==> config.mk <==
export PLATFORM = asap7
export DESIGN_NAME = rca_pipe
export DESIGN_NICKNAME = d
export VERILOG_FILES = /design/src/rtl/rca_pipe.sv
export SDC_FILE = /design/constraint.sdc
export NUM_CORES = 1
export LEC_CHECK = 0
export ABC_CLOCK_PERIOD_IN_PS = 320
export BUFFER_PORTS_ARGS = -buffer_cell BUFx2_ASAP7_75t_R
export CAP_MARGIN = 10
export CORE_ASPECT_RATIO = 0.5
export CORE_MARGIN = 1.5
export CORE_UTILIZATION = 50
export CORNER = BC
export DETAILED_ROUTE_END_ITERATION = 10
export PLACE_DENSITY = 0.75
export SYNTH_ARGS = -nofsm -noshare
export SYNTH_HDL_FRONTEND = slang
export SYNTH_SLANG_ARGS = --single-unit
export TNS_END_PERCENT = 5
==> constraint.sdc <==
# times in ps, capacitances in fF
create_clock -name clk -period 320 [get_ports clk]
set_input_delay 80 -clock clk [delete_from_list [all_inputs] [get_ports clk]]
set_output_delay 80 -clock clk [all_outputs]
set_load 0.5 [all_outputs]
==> src/rtl/rca_pipe.sv <==
// rca_pipe: pipelined ripple-carry adder/subtractor. Each stage ripples one CHUNK-bit slice.
// Valid/ready handshake with full backpressure. Define RCA_PIPE_OVF_EN to add the ovf output.
module rca_pipe #(
    parameter int WIDTH  = 8,
    parameter int STAGES = 2
) (
    input  logic             clk,
    input  logic             rst_n,
    input  logic             in_valid,
    output logic             in_ready,
    input  logic [WIDTH-1:0] a,
    input  logic [WIDTH-1:0] b,
    input  logic             cin,
    input  logic             sub,
    output logic             out_valid,
    input  logic             out_ready,
    output logic [WIDTH-1:0] sum,
    output logic             cout
`ifdef RCA_PIPE_OVF_EN
    ,
    output logic             ovf
`endif
);
    localparam int CHUNK = WIDTH / STAGES;

    if ((WIDTH < 2) || (STAGES < 1) || (STAGES > WIDTH) || ((WIDTH % STAGES) != 0)) begin : g_param_check
        $error("rca_pipe: WIDTH must be >= 2 and a multiple of STAGES, 1 <= STAGES <= WIDTH");
    end

    logic [STAGES-1:0] v_s;
    logic [STAGES-1:0] rdy_s;
    logic              full_s;

    // Stage k may load unless it and every stage after it are occupied and the sink stalls
    always_comb begin
        full_s = 1'b1;
        rdy_s  = {STAGES{1'b0}};
        for (int k = STAGES - 1; k >= 0; k--) begin
            full_s   = full_s & v_s[k];
            rdy_s[k] = out_ready | ~full_s;
        end
    end

    assign in_ready = rdy_s[0];

    for (genvar k = 0; k < STAGES; k++) begin : g_stage
        localparam int IW = WIDTH - k * CHUNK;
        localparam int RW = (k + 1) * CHUNK;

        logic           vin_s;
        logic           cin_s;
        logic [IW-1:0]  ain_s;
        logic [IW-1:0]  bin_s;
        logic [RW-1:0]  rnx_s;
        logic [CHUNK:0] part_s;
        logic           ld_s;
        logic           v_r;
        logic           c_r;
        logic [RW-1:0]  res_r;

        assign part_s = {1'b0, ain_s[CHUNK-1:0]} + {1'b0, bin_s[CHUNK-1:0]} + {{CHUNK{1'b0}}, cin_s};
        assign ld_s   = rdy_s[k] & vin_s;
        assign v_s[k] = v_r;

        if (k == 0) begin : g_src
            assign vin_s = in_valid;
            assign ain_s = a;
            assign bin_s = b ^ {WIDTH{sub}};
            assign cin_s = cin ^ sub;
            assign rnx_s = part_s[CHUNK-1:0];
        end else begin : g_src
            assign vin_s = g_stage[k-1].v_r;
            assign ain_s = g_stage[k-1].g_ops.a_r;
            assign bin_s = g_stage[k-1].g_ops.b_r;
            assign cin_s = g_stage[k-1].c_r;
            assign rnx_s = {part_s[CHUNK-1:0], g_stage[k-1].res_r};
        end

        // Stage valid tracks the upstream valid whenever this slot may load
        always_ff @(posedge clk or negedge rst_n) begin
            if (!rst_n) begin
                v_r <= 1'b0;
            end else if (rdy_s[k]) begin
                v_r <= vin_s;
            end
        end

        // Result bits and chunk carry move only with a real beat, so an idle output holds
        always_ff @(posedge clk or negedge rst_n) begin
            if (!rst_n) begin
                res_r <= {RW{1'b0}};
                c_r   <= 1'b0;
            end else if (ld_s) begin
                res_r <= rnx_s;
                c_r   <= part_s[CHUNK];
            end
        end

        if (k < STAGES - 1) begin : g_ops
            logic [IW-CHUNK-1:0] a_r;
            logic [IW-CHUNK-1:0] b_r;

            // Carry the still-unprocessed operand chunks forward with their beat
            always_ff @(posedge clk or negedge rst_n) begin
                if (!rst_n) begin
                    a_r <= {(IW - CHUNK){1'b0}};
                    b_r <= {(IW - CHUNK){1'b0}};
                end else if (ld_s) begin
                    a_r <= ain_s[IW-1:CHUNK];
                    b_r <= bin_s[IW-1:CHUNK];
                end
            end
        end

`ifdef RCA_PIPE_OVF_EN
        if (k == STAGES - 1) begin : g_ovf
            logic ovf_r;

            // Carry into the MSB is recovered as sum ^ a ^ b at that bit
            always_ff @(posedge clk or negedge rst_n) begin
                if (!rst_n) begin
                    ovf_r <= 1'b0;
                end else if (ld_s) begin
                    ovf_r <= part_s[CHUNK] ^ part_s[CHUNK-1] ^ ain_s[CHUNK-1] ^ bin_s[CHUNK-1];
                end
            end
        end
`endif
    end

    assign out_valid = g_stage[STAGES-1].v_r;
    assign sum       = g_stage[STAGES-1].res_r;
    assign cout      = g_stage[STAGES-1].c_r;
`ifdef RCA_PIPE_OVF_EN
    assign ovf       = g_stage[STAGES-1].g_ovf.ovf_r;
`endif

endmodule

==> results of run 1 <==
path summary, 6_finish.rpt:
check	startpoint	to	slack, ps	depth (start not counted)
worst min-delay path	g_stage[0].res_r[1]	g_stage[0].res_r[1]	42	1
worst max register to register	g_stage[0].g_ops.a_r[0]	sum[7]	100	9
max in group asynchronous	rst_n	g_stage[0].c_r	250	1
worst min register to register	g_stage[0].res_r[1]	g_stage[0].res_r[1]	42	1
worst max-delay path	out_valid	in_ready	73	2
min in group asynchronous	rst_n	cout	47	1
worst register-to-register path: cells and delay by family, from the launching register on:
family,cells,stage delay [ps]
flops,1,42
xor+xnor,2,49
simple gates,1,14
compound gates,1,11
fa+ha+maj,3,66
buf+inv,2,28
metal layers:
metal	vias to the layer above	track usage	wire, um
M1	487	-	-
M5	0	0.0198	18
M2	689	0.0999	127
M7	-	0	0
M4	18	0.0170	28
M3	73	0.0899	144
M6	0	0	0
power breakdown:
group          internal, mW  leakage [nW]  switching, mW
Clock                0.0269         0.283         0.0338
Sequential            0.141          2.88         0.0159
Combinational        0.0841          9.56         0.0645
Total                 0.252          12.7          0.114
sequential cells by signal (all words and copies together) (netlist names):
name	flops
sum	8
g_stage.g_ops.a_r	4
g_stage.g_ops.b_r	4
g_stage.res_r	4
cout	1
g_stage.c_r	1
g_stage.v_r	1
out_valid	1
metrics by stage:
step	utilization	power (mW)	instances
after global placement	0.620	0.308	215
after CTS	0.630	0.368	219
after floorplan	-	0.276	156
after detailed placement	0.620	0.310	215
after global routing	0.630	0.379	219
final	0.630	0.366	219
logic make-up after synthesis:
family	share of synthesized area
xor gates and xnor gates	0.111
and+or+nand+nor	0.137
AOI/OAI and AO/OA	0.147
other	0.00216
DFF	0.449
adders and majority gates	0.0827
buffers and inverters	0.0705
final cells by class:
type	count	area (um^2)
fill	213	14.3
multi-input combinational	83	9.71
sequential	24	9.10
timing repair buffer	32	2.33
tie	24	1.05
tap	32	0.933
inverter	20	0.875
clock buffer	4	0.394
synthesized netlist by cell type:
| library cell | count |
|---|---|
| TIEHIx1_ASAP7_75t_R | 1 |
| DFFASRHQNx1_ASAP7_75t_R | 24 |
| NAND2x1_ASAP7_75t_R | 11 |
| AND2x4_ASAP7_75t_R | 1 |
| AND2x2_ASAP7_75t_R | 3 |
| AND4x1_ASAP7_75t_R | 1 |
| AOI211x1_ASAP7_75t_R | 2 |
| MAJx2_ASAP7_75t_R | 5 |
| OR2x4_ASAP7_75t_R | 1 |
| NAND2x2_ASAP7_75t_R | 1 |
| BUFx6f_ASAP7_75t_R | 2 |
| XNOR2x2_ASAP7_75t_R | 5 |
| BUFx4f_ASAP7_75t_R | 1 |
| AO22x1_ASAP7_75t_R | 1 |
| OA21x2_ASAP7_75t_R | 11 |
| AOI21x1_ASAP7_75t_R | 1 |
| BUFx2_ASAP7_75t_R | 2 |
| OR2x2_ASAP7_75t_R | 2 |
| AO21x1_ASAP7_75t_R | 12 |
| NOR2x1_ASAP7_75t_R | 6 |
| XOR2x1_ASAP7_75t_R | 1 |
| FAx1_ASAP7_75t_R | 5 |
| XOR2x2_ASAP7_75t_R | 8 |
| AND3x1_ASAP7_75t_R | 3 |
| AO21x2_ASAP7_75t_R | 1 |
| INVx1_ASAP7_75t_R | 20 |
| OR3x1_ASAP7_75t_R | 1 |
| OAI21x1_ASAP7_75t_R | 1 |
cell usage in the layout, fill, tap and decap left out, drive strengths merged:
cell type,Yosys,layout
XNOR2,5,5
AND2,4,4
AOI21,1,1
TIEHI,1,24
AND3,3,3
INV,20,20
OR3,1,1
BUF,5,36
MAJ,5,5
DFFASRHQN,24,24
NOR2,6,6
OA21,11,11
OAI21,1,1
AO21,13,13
FA,5,5
AOI211,2,2
AO22,1,1
AND4,1,1
XOR2,9,9
OR2,3,3
NAND2,12,12
==> results, run 1 <==
- After the first detailed-routing iteration, the DRC count stood at 26.
- Of the post-synthesis cell area, the dominant cell type holds 0.449.
- The average cell area after synthesis is 0.152 um^2.
- Dividing the final minimum period by the clock period gives 0.772.
- Relative to the synthesized area, the layout overhead comes to 20.3%.
- On the critical path the largest part of the delay comes from flip-flops.
- The power density normalized to cell area is 15,000 mW/mm^2.
- The die is 12.0 um wide.
- The worst path buffer plus inverter count is 1.
- The number of cells upsized or downsized after cts is 0.
- The worst setup path is launched from a register.
- The area of the placeable core is 38.7 um^2.
- In the routed design, unresolved DRC markers number 0.
- In the final design database the tool counted 215 nets.
- TritonCTS created 3 clock buffers.
- The max-slew violation count is 0.
- Dividing the detail-routed via count by the number of cells gives 5.79.
- The post-placement worst setup slack is 40.9 ps.
- The analysis attributes to cell leakage a power of 12.7 nW.
- The total inserted antenna cells is 0.
- In this run, distinct cell masters in the synthesized netlist total 28.
- The post-layout worst setup margin is 73.0 ps.
- For this run, the number of Yosys warnings is 1.
- In this run the core area contains 16 standard-cell rows.
- The first global-routing pass estimated 567 um of wire.
- During I/O placement, the number of pins put on the boundary was 33.
- Summing over every cut layer, the via total after detailed routing is 1,267.
- Setup violations remaining at the end of the flow were counted as 0.
- At the worst endpoint, the required time is 240 ps.
- The total clock sinks is 24.
- The smallest hold slack is 42.1 ps.
- Across the VDD grid, the largest voltage drop is 0.00393 V.
- The ratio of cells with drive above 1 in the final layout is 0.396.
- The via count of the first global-routing pass is 1,279.
- The largest single stage delay on the critical path is 57 ps.
- The H-tree level count is 1.
- The overall routing resource usage is 0.0463.
- In this run the vertical extent of the chip is 7.50 um.
- Traced cell by cell, the critical path runs through OR3x1, BUFx2.
- Clock skew on the completed layout was measured at 3.39 ps.
- The worst path needs 247 ps of the cycle, external delays included.
- The run finished with clean final reports.
- The buffer cell driving the clock tree root is BUFx2_ASAP7_75t_R.
- The number of register bits inferred by synthesis is 24.
- The initial utilization of the core area, before any placement, comes to 0.524.
- The routed design has 319 um of wire.
- The endpoint arrival time on the critical path is 167 ps.
- The final estimated routing congestion in global placement is 0.511.
- The maximum number of pins on one net before global-route repair is 25.
- Once detail routing completed, the nets flagged for antenna violations numbered 0.
- The die area is 90.1 um^2.
- The share of the Yosys chip area taken by registers is 0.449.
- Hold repair after CTS inserted 0 buffers.
- Based on the critical path, the design can be clocked at up to 4.05 GHz.
- The kind of end point of the critical path is a primary output.
- The cell area after technology mapping is 20.3 um^2.
- The finished cells cover 24.4 um^2.
- The placed instances occupy a cell area of 24.0 um^2.
- The post-CTS repair timing setup buffer count is 0.
- The cell with the biggest individual delay on the critical path is DFFASRHQNx1_ASAP7_75t_R.
- By area the synthesized netlist is led by DFFASRHQNx1_ASAP7_75t_R, XOR2x2_ASAP7_75t_R, OA21x2_ASAP7_75t_R, AO21x1_ASAP7_75t_R, FAx1_ASAP7_75t_R.
- The number of buffers inserted by port buffering is 32.
- The count of maximum capacitance violations is 0.
- Setup repair after global routing left no endpoint under its margin.
- TritonCTS built the clock tree.
- At the later pin of the worst-skew pair, clock insertion delay measures 36 ps.
- Adding up every negative setup slack in the final design gives 0 ps.
- The pin slew with the least headroom to its limit is 92.2 ps.
- Headroom to the max-slew limit came out at 0.712.
- The half-perimeter wire length after detailed placement is 264 um.
- The detailed-routing iteration count for the pre-antenna-repair pass is 3.
- The clock passes through at most 2 buffers.
- The cell type contributing the most total cell area after synthesis is DFFASRHQNx1_ASAP7_75t_R.
- The clock-pin slew of the registers on the worst-case setup and hold paths is 30 ps.
- Global routing finished with a remaining overflow of 0.
- The cell count after synthesis came out at 133.
- Of all nets on the critical path, the largest fanout is 9.
- The tightest min-delay check is of the register to register type.
- The total count of hold-check failures in the final report is 0.
- The critical path in this run is classified as register to primary output.
- The detailed-route wire length per cell is 1.46 um.
(Power assumes the default switching activity.)
==> inputs of run 2 (changes only) <==
==> config.mk (replaced) <==
export PLATFORM = asap7
export DESIGN_NAME = rca_pipe
export DESIGN_NICKNAME = d
export VERILOG_FILES = /design/src/rtl/rca_pipe.sv
export SDC_FILE = /design/constraint.sdc
export NUM_CORES = 1
export LEC_CHECK = 0
export ABC_CLOCK_PERIOD_IN_PS = 205
export BUFFER_PORTS_ARGS = -buffer_cell BUFx2_ASAP7_75t_R
export CAP_MARGIN = 10
export CORE_ASPECT_RATIO = 0.5
export CORE_MARGIN = 1.5
export CORE_UTILIZATION = 49
export CORNER = BC
export DETAILED_ROUTE_END_ITERATION = 10
export PLACE_DENSITY = 0.76
export SYNTH_ARGS = -nofsm -noshare
export SYNTH_HDL_FRONTEND = slang
export SYNTH_SLANG_ARGS = --single-unit
export TNS_END_PERCENT = 5
==> constraint.sdc (replaced) <==
# times in ps, capacitances in fF
create_clock -name clk -period 205 [get_ports clk]
set_input_delay 51.25 -clock clk [delete_from_list [all_inputs] [get_ports clk]]
set_output_delay 51.25 -clock clk [all_outputs]
set_load 0.5 [all_outputs]
==> results, run 2 (synthesis results as in run 1) <==
- The maximum number of pins on one net before global-route repair is 25 (unchanged).
- The final worst clock skew is 3.22 ps (was 3.39 ps).
- The remaining max-slew budget at the tightest pin was 0.761 (was 0.712).
- The detailed-routing iteration count for the pre-antenna-repair pass is 2 (was 3).
- The largest vdd supply drop is 0.00565 V (was 0.00393 V).
- Unrepaired setup endpoints after global routing: yes (was no).
- The highest metal layer with signal wires is M5 (unchanged).
- The horizontal extent of the die came to 12.1 um (was 12.0 um).
- The cell count after placement was 218 (was 215).
- Cell chain of the critical path: INVx2, FAx1, INVx1, FAx1, FAx1, XNOR2x2, XNOR2x2, AND2x2, AO21x1 (was OR3x1, BUFx2).
- The half-perimeter wire length after detailed placement is 270 um (was 264 um).
- The final estimated routing congestion in global placement is 0.507 (was 0.511).
- The leftover overflow at the end of global routing is 0 (unchanged).
- The worst path buffer plus inverter count is 2 (was 1).
- The switching share of power is 0.311 (was 0.312).
- The kind of end point of the critical path was a register (was primary output).
- The effective utilization at floorplan is 0.517 (was 0.524).
- In the finished design, the share of the clock period the worst path needs comes to 1.05.
- The detailed-route wire length per cell is 1.44 um (was 1.46 um).
- The net count reported at finish is 219 (was 215).
- The share of total power in sequential cells is 0.422 (was 0.428).
- The endpoint arrival time on the critical path is 240 ps (was 167 ps).
- The sum of negative setup slack is -19.0 ps (was 0 ps).
- The total clock sinks is 24 (unchanged).
- The logic gate share of total power is 0.414 (was 0.406).
- The area added between synthesis and finish was 22.2% (was 20.3%).
- The count of maximum capacitance violations is 0 (unchanged).
- The total power is 0.580 mW (was 0.366 mW).
- The overall routed net length is 322 um (was 319 um).
- The final reports fail on negative setup slack.
- The count of routing violations after the opening detailed-route iteration is 17 (was 26).
- The I/O pin total is 33 (unchanged).
- The total inserted antenna cells came to 0 (unchanged).
- The final cell utilization of the core is 0.632 (was 0.630).
- The final non-filler cell area is 24.8 um^2 (was 24.4 um^2).
- The worst hold-check path type was input port to register (was register to register).
- The final antenna-violating net count is 0 (unchanged).
- Run status: complete, but fails checks (was complete, no violations).
- The max-slew violation count is 0 (unchanged).
- The wire length of the first global-routing pass is 543 um (was 567 um).
- The buffer cell driving the clock tree root is BUFx2_ASAP7_75t_R (unchanged).
- The post-placement worst setup slack came to -22.4 ps (was 40.9 ps).
- The category of cells accounting for the largest share of critical-path delay is adder cells (was flip-flops).
- The total placed instance area is 24.3 um^2 (was 24.0 um^2).
- The relative contribution of the clock network to total power is 0.164 (was 0.166).
- The floorplan row count is 16 (unchanged).
- The sum of routed wire segments on M2 was 117 um (was 127 um).
- The TritonCTS clock tree is done (unchanged).
- The reg-to-reg setup timing slack is -10 ps (was 100 ps).
- The ratio of cells with drive above 1 in the final layout was 0.419 (was 0.396).
- The overall routing resource usage came to 0.0460 (was 0.0463).
- The post-route DRC violation count is 0 (unchanged).
- The detailed-routed wire length on M3 is 149 um (was 144 um).
- The internal power consumption was 0.400 mW (was 0.252 mW).
- The required time of the worst setup path is 230 ps (was 240 ps).
- The area of the placeable core is 39.2 um^2 (was 38.7 um^2).
- The wire length on M4 came to 30 um (was 28 um).
- The insertion delay to the later sink of the worst-skew pair is 36 ps (about the same).
- The die area is 91.3 um^2 (was 90.1 um^2).
- The static power due to leakage is 13.1 nW (was 12.7 nW).
- The switching component of the power came to 0.181 mW (was 0.114 mW).
- The vertical die dimension is 7.55 um (was 7.50 um).
- The type of the worst setup path is register to register (was register to primary output).
- The largest fanout of any net on the critical path was 2 (was 9).
- The number of CTS-inserted buffers is 3 (unchanged).
- Among the stages of the critical path, the cell type that occurs most often is FAx1_ASAP7_75t_R.
- The H-tree level count is 1 (unchanged).
- The power density normalized to cell area is 23,400 mW/mm^2 (was 15,000 mW/mm^2).
- The number of buffers between clock root and the deepest sink is 2 (unchanged).
- The number of buffers inserted by port buffering is 32 (unchanged).
- The total count of hold-check failures in the final report was 0 (unchanged).
- The vias after detailed routing is 1,302 (was 1,267).
- The number of flip-flops in the largest register came to 8 (unchanged).
- The cell with the biggest individual delay on the critical path is DFFASRHQNx1_ASAP7_75t_R (unchanged).
- The via count of the first global-routing pass came to 1,237 (was 1,279).
- Subtracting the final worst setup slack from the clock period gives 215 ps.
- The count of placed standard cells in the final layout, fillers left out was 223 (was 219).
- The smallest hold slack is 19.3 ps (was 42.1 ps).
- Most used cells in the layout excluding fill and tap cells: BUFx2_ASAP7_75t_R, DFFASRHQNx1_ASAP7_75t_R, TIEHIx1_ASAP7_75t_R (unchanged).
- The count of endpoints failing setup in the final report is 3 (was 0).
- The launching element type of the critical path is a register (unchanged).
- The pin slew with the least headroom to its limit is 76.6 ps (was 92.2 ps).
- The number of vias per cell after detailed routing came to 5.84 (was 5.79).
- Static timing analysis puts the maximum clock frequency at 4.64 GHz.
- The most common library cell in the layout ignoring fill and taps is BUFx2_ASAP7_75t_R (unchanged).
- The post-layout worst setup margin came to -10.4 ps (was 73.0 ps).
- The biggest cell delay along the critical path is 46 ps (was 57 ps).
- The clock-pin slew of the registers on the worst-case setup and hold paths is 30 ps (about the same).
## run 2: changes by cell type in the layout (fill, tap and decap cells not counted)
| cell | change |
|---|---|
| INVx2_ASAP7_75t_R | +1 |
| OR3x1_ASAP7_75t_R | -1 |
| OR3x2_ASAP7_75t_R | +1 |
| BUFx2_ASAP7_75t_R | -1 |
| INVx1_ASAP7_75t_R | -1 |
| BUFx3_ASAP7_75t_R | +5 |
## run 2: area by class of cell
type | count | area [um^2]
repair buffers | 36 | 2.70
multi-input cells | 83 | 9.72
fillers | 229 | 14.4
well taps | 32 | 0.933
flip-flops and latches | 24 | 9.10
inverters | 20 | 0.889
tie cells | 24 | 1.05
clock buffers | 4 | 0.394
## run 2: per-layer routing
layer,track usage,up-vias
M1,-,495
M2,0.0889,719
M3,0.0895,67
M4,0.0216,21
M5,0.0266,0
M6,0,0
M7,0,-
## run 2: power by group through the flow
stage                     clock network, mW  registers, mW  logic (mW)
after detailed placement                  0          0.250       0.239
after global placement                    0          0.249       0.237
after CTS                            0.0957          0.245       0.241
after floorplan                           0          0.247       0.184
final                                0.0953          0.245       0.240
after global routing                  0.101          0.248       0.252
## run 2: what timing repair did
| action | 4_1_cts | 5_1_grt |
|---|---|---|
| hold buffers | 0 | 0 |
| resized for setup | 3 | 0 |
| endpoints found under the setup margin | 2 | 3 |
| cloned | 0 | 0 |
| pin swaps | 3 | 3 |
| setup buffers | 0 | 1 |
## run 2: final timing paths
check / from / to / cells after the start
setup / recovery: g_stage[0].g_ops.a_r[0] / sum[7] / 9
hold / removal: out_ready / out_valid / 2
setup reg to reg: g_stage[0].g_ops.a_r[0] / sum[7] / 9
hold reg to reg: g_stage[0].res_r[1] / g_stage[0].res_r[1] / 1
max in group asynchronous: rst_n / g_stage[0].g_ops.b_r[1] / 1
min in group asynchronous: rst_n / sum[5] / 1
==> inputs of run 3 (changes only) <==
--- a/config.mk
+++ b/config.mk
@@ -6,7 +6,7 @@
 export NUM_CORES = 1
 export LEC_CHECK = 0
 export ABC_CLOCK_PERIOD_IN_PS = 205
-export BUFFER_PORTS_ARGS = -buffer_cell BUFx2_ASAP7_75t_R
+export BUFFER_PORTS_ARGS = -buffer_cell BUFx4_ASAP7_75t_R
 export CAP_MARGIN = 10
 export CORE_ASPECT_RATIO = 0.5
 export CORE_MARGIN = 1.5
==> results, run 3 (synthesis results as in run 1) <==
- Run status: complete, but fails checks (unchanged).
- Failing checks: negative setup slack (unchanged).
- The largest fanout of any net on the critical path is 2 (unchanged).
- The max-slew violation count is 0 (unchanged).
- The most numerous cell on the critical path is FAx1_ASAP7_75t_R (unchanged).
- The switching share of power is 0.299 (was 0.311).
- The switching component of the power came to 0.181 mW (about the same).
- The vertical die dimension is 7.55 um (unchanged).
- The share of total power in sequential cells is 0.403 (was 0.422).
- The maximum clock frequency is 4.58 GHz (was 4.64 GHz).
- The kind of end point of the critical path is a register (unchanged).
- The floorplan row count is 16 (unchanged).
- The count of routing violations after the opening detailed-route iteration is 22 (was 17).
- The overall routed net length is 329 um (was 322 um).
- Unrepaired setup endpoints after global routing: yes (unchanged).
- The relative contribution of the clock network to total power was 0.157 (was 0.164).
- The horizontal extent of the die is 12.1 um (unchanged).
- The final non-filler cell area is 25.9 um^2 (was 24.8 um^2).
- The total placed instance area was 25.4 um^2 (was 24.3 um^2).
- The global-route track usage on M3 came to 0.102 (was 0.0895).
- The area of the placeable core came to 39.2 um^2 (unchanged).
- The clock-pin slew of the registers on the worst-case setup and hold paths is 30 ps (about the same).
- The layer with the highest usage after global routing is M3 (unchanged).
- The total inserted antenna cells is 0 (unchanged).
- The required time of the worst setup path is 229 ps (was 230 ps).
- The count of hold-fix buffers inserted at cts is 0 (unchanged).
- The post-placement worst setup slack is -23.6 ps (was -22.4 ps).
- The post-route DRC violation count was 0 (unchanged).
- The buffer cell driving the clock tree root is BUFx2_ASAP7_75t_R (unchanged).
- The vias after detailed routing is 1,261 (was 1,302).
- The area added between synthesis and finish is 27.7% (was 22.2%).
- The number of buffers between clock root and the deepest sink came to 2 (unchanged).
- The I/O pin total is 33 (unchanged).
- The number of CTS-inserted buffers is 3 (unchanged).
- The final antenna-violating net count is 0 (unchanged).
- The routing usage on M4 is 0.0155 (was 0.0216).
- The via count of the first global-routing pass is 1,383 (was 1,237).
- The TritonCTS clock tree is done (unchanged).
- The final estimated routing congestion in global placement is 0.512 (was 0.507).
- The total clock sinks is 24 (unchanged).
- The count of maximum capacitance violations is 0 (unchanged).
- The pin slew with the least headroom to its limit is 51.4 ps (was 76.6 ps).
- The wire length of the first global-routing pass is 565 um (was 543 um).
- The largest vdd supply drop is 0.00632 V (was 0.00565 V).
- The M2 global-route usage is 0.0847 (was 0.0889).
- The total count of hold-check failures in the final report was 0 (unchanged).
- The count of endpoints failing setup in the final report is 2 (was 3).
- The insertion delay to the later sink of the worst-skew pair is 36 ps (about the same).
- The endpoint arrival time on the critical path is 242 ps (was 240 ps).
- The final period demand of the worst path is 218 ps (was 215 ps).
- The maximum number of pins on one net before global-route repair is 25 (unchanged).
- The internal power consumption is 0.424 mW (was 0.400 mW).
- The launching element type of the critical path is a register (unchanged).
- The number of buffers inserted by port buffering is 32 (unchanged).
- The detailed-routing iteration count for the pre-antenna-repair pass came to 2 (unchanged).
- The die area is 91.3 um^2 (unchanged).
- The detailed-route wire length per cell is 1.46 um (was 1.44 um).
- The power density normalized to cell area was 23,300 mW/mm^2 (was 23,400 mW/mm^2).
- The post-route clock period utilization is 1.06 (was 1.05).
- The net count reported at finish is 221 (was 219).
- The final worst clock skew is 3.62 ps (was 3.22 ps).
- The half-perimeter wire length after detailed placement came to 272 um (was 270 um).
- Cell chain of the critical path: INVx2, FAx1, INVx1, FAx1, FAx1, XNOR2x2, XNOR2x2, AND2x2, AO21x1 (unchanged).
- The logic gate share of total power is 0.440 (was 0.414).
- The number of flip-flops in the largest register is 8 (unchanged).
- The post-layout worst setup margin came to -13.1 ps (was -10.4 ps).
- The most common library cell in the layout ignoring fill and taps was BUFx4_ASAP7_75t_R (was BUFx2_ASAP7_75t_R).
- The ratio of cells with drive above 1 in the final layout is 0.425 (was 0.419).
- The H-tree level count is 1 (unchanged).
- The static power due to leakage came to 14.3 nW (was 13.1 nW).
- Most used cells in the layout excluding fill and tap cells: BUFx4_ASAP7_75t_R, DFFASRHQNx1_ASAP7_75t_R, TIEHIx1_ASAP7_75t_R (was BUFx2_ASAP7_75t_R, DFFASRHQNx1_ASAP7_75t_R, TIEHIx1_ASAP7_75t_R).
- The effective utilization at floorplan is 0.517 (unchanged).
- The overall routing resource usage is 0.0466 (was 0.0460).
- The biggest cell delay along the critical path is 46 ps (about the same).
- The type of the worst setup path is register to register (unchanged).
- The number of vias per cell after detailed routing is 5.60 (was 5.84).
- The leftover overflow at the end of global routing is 0 (unchanged).
- The remaining max-slew budget at the tightest pin is 0.839 (was 0.761).
- The worst hold-check path type is input port to asynchronous set/reset pin (was input port to register).
- The cell with the biggest individual delay on the critical path is DFFASRHQNx1_ASAP7_75t_R (unchanged).
run 3: changes by cell type in the layout (fill, tap and decap cells not counted), sizes merged:
cell  change
BUF       +2
run 3: power groups by stage:
stage	Combinational, mW	Clock [mW]	Sequential (mW)
global route	0.279	0.101	0.246
finish	0.266	0.0951	0.244
floorplan	0.184	0	0.247
global placement	0.262	0	0.248
CTS	0.266	0.0960	0.244
detailed placement	0.265	0	0.249
run 3: metal layers:
| metal | vias up | wire (um) |
|---|---|---|
| M3 | 62 | 156 |
| M2 | 681 | 120 |
| M7 | - | 0 |
| M4 | 18 | 25 |
| M6 | 0 | 0 |
| M1 | 500 | - |
| M5 | 0 | 26 |
run 3: layout make-up:
| type | instances | area (um^2) |
|---|---|---|
| flip-flops and latches | 24 | 9.10 |
| tie cells | 24 | 1.05 |
| inverters | 20 | 0.889 |
| well taps | 32 | 0.933 |
| repair buffers | 38 | 3.81 |
| clock buffers | 4 | 0.394 |
| multi-input cells | 83 | 9.72 |
| fillers | 232 | 13.3 |
run 3: path summary, 6_finish.rpt:
kind                                          from                 endpoint  slack (ps)  cells after the start
max in group asynchronous                    rst_n  g_stage[0].g_ops.a_r[0]         172                      1
min reg2reg                    g_stage[0].res_r[1]      g_stage[0].res_r[1]          42                      1
max                        g_stage[0].g_ops.a_r[0]                   sum[7]         -13                      9
min in group clk                         out_ready                out_valid          23                      2
min                                          rst_n                   sum[5]          16                      1
max reg2reg                g_stage[0].g_ops.a_r[0]                   sum[7]         -13                      9
run 3: stage by stage:
stage,hold WS (ps),std cells,util,power [mW],setup TNS [ps]
2_1_floorplan,34.3,156,-,0.431,-30.2
3_3_place_gp,41.0,220,0.647,0.510,-54.2
3_5_place_dp,41.0,220,0.647,0.514,-63.1
4_1_cts,17.9,224,0.658,0.606,-17.3
5_1_grt,16.3,225,0.661,0.626,-38.6
6_report,15.7,225,0.661,0.604,-22.8
run 3: critical path, delay by kind of cell, from the launching register on:
family	cells	cell delay [ps]
xor gates and xnor gates	2	49
DFF	1	46
buffers and inverters	2	24
and+or+nand+nor	1	14
AOI/OAI and AO/OA	1	11
adders and majority gates	3	63
run 3: repair_timing:
item | in CTS | in global routing
endpoints found under the setup margin | 3 | 3
pin swaps | 2 | 3
setup buffers | 0 | 1
resized for setup | 2 | 1
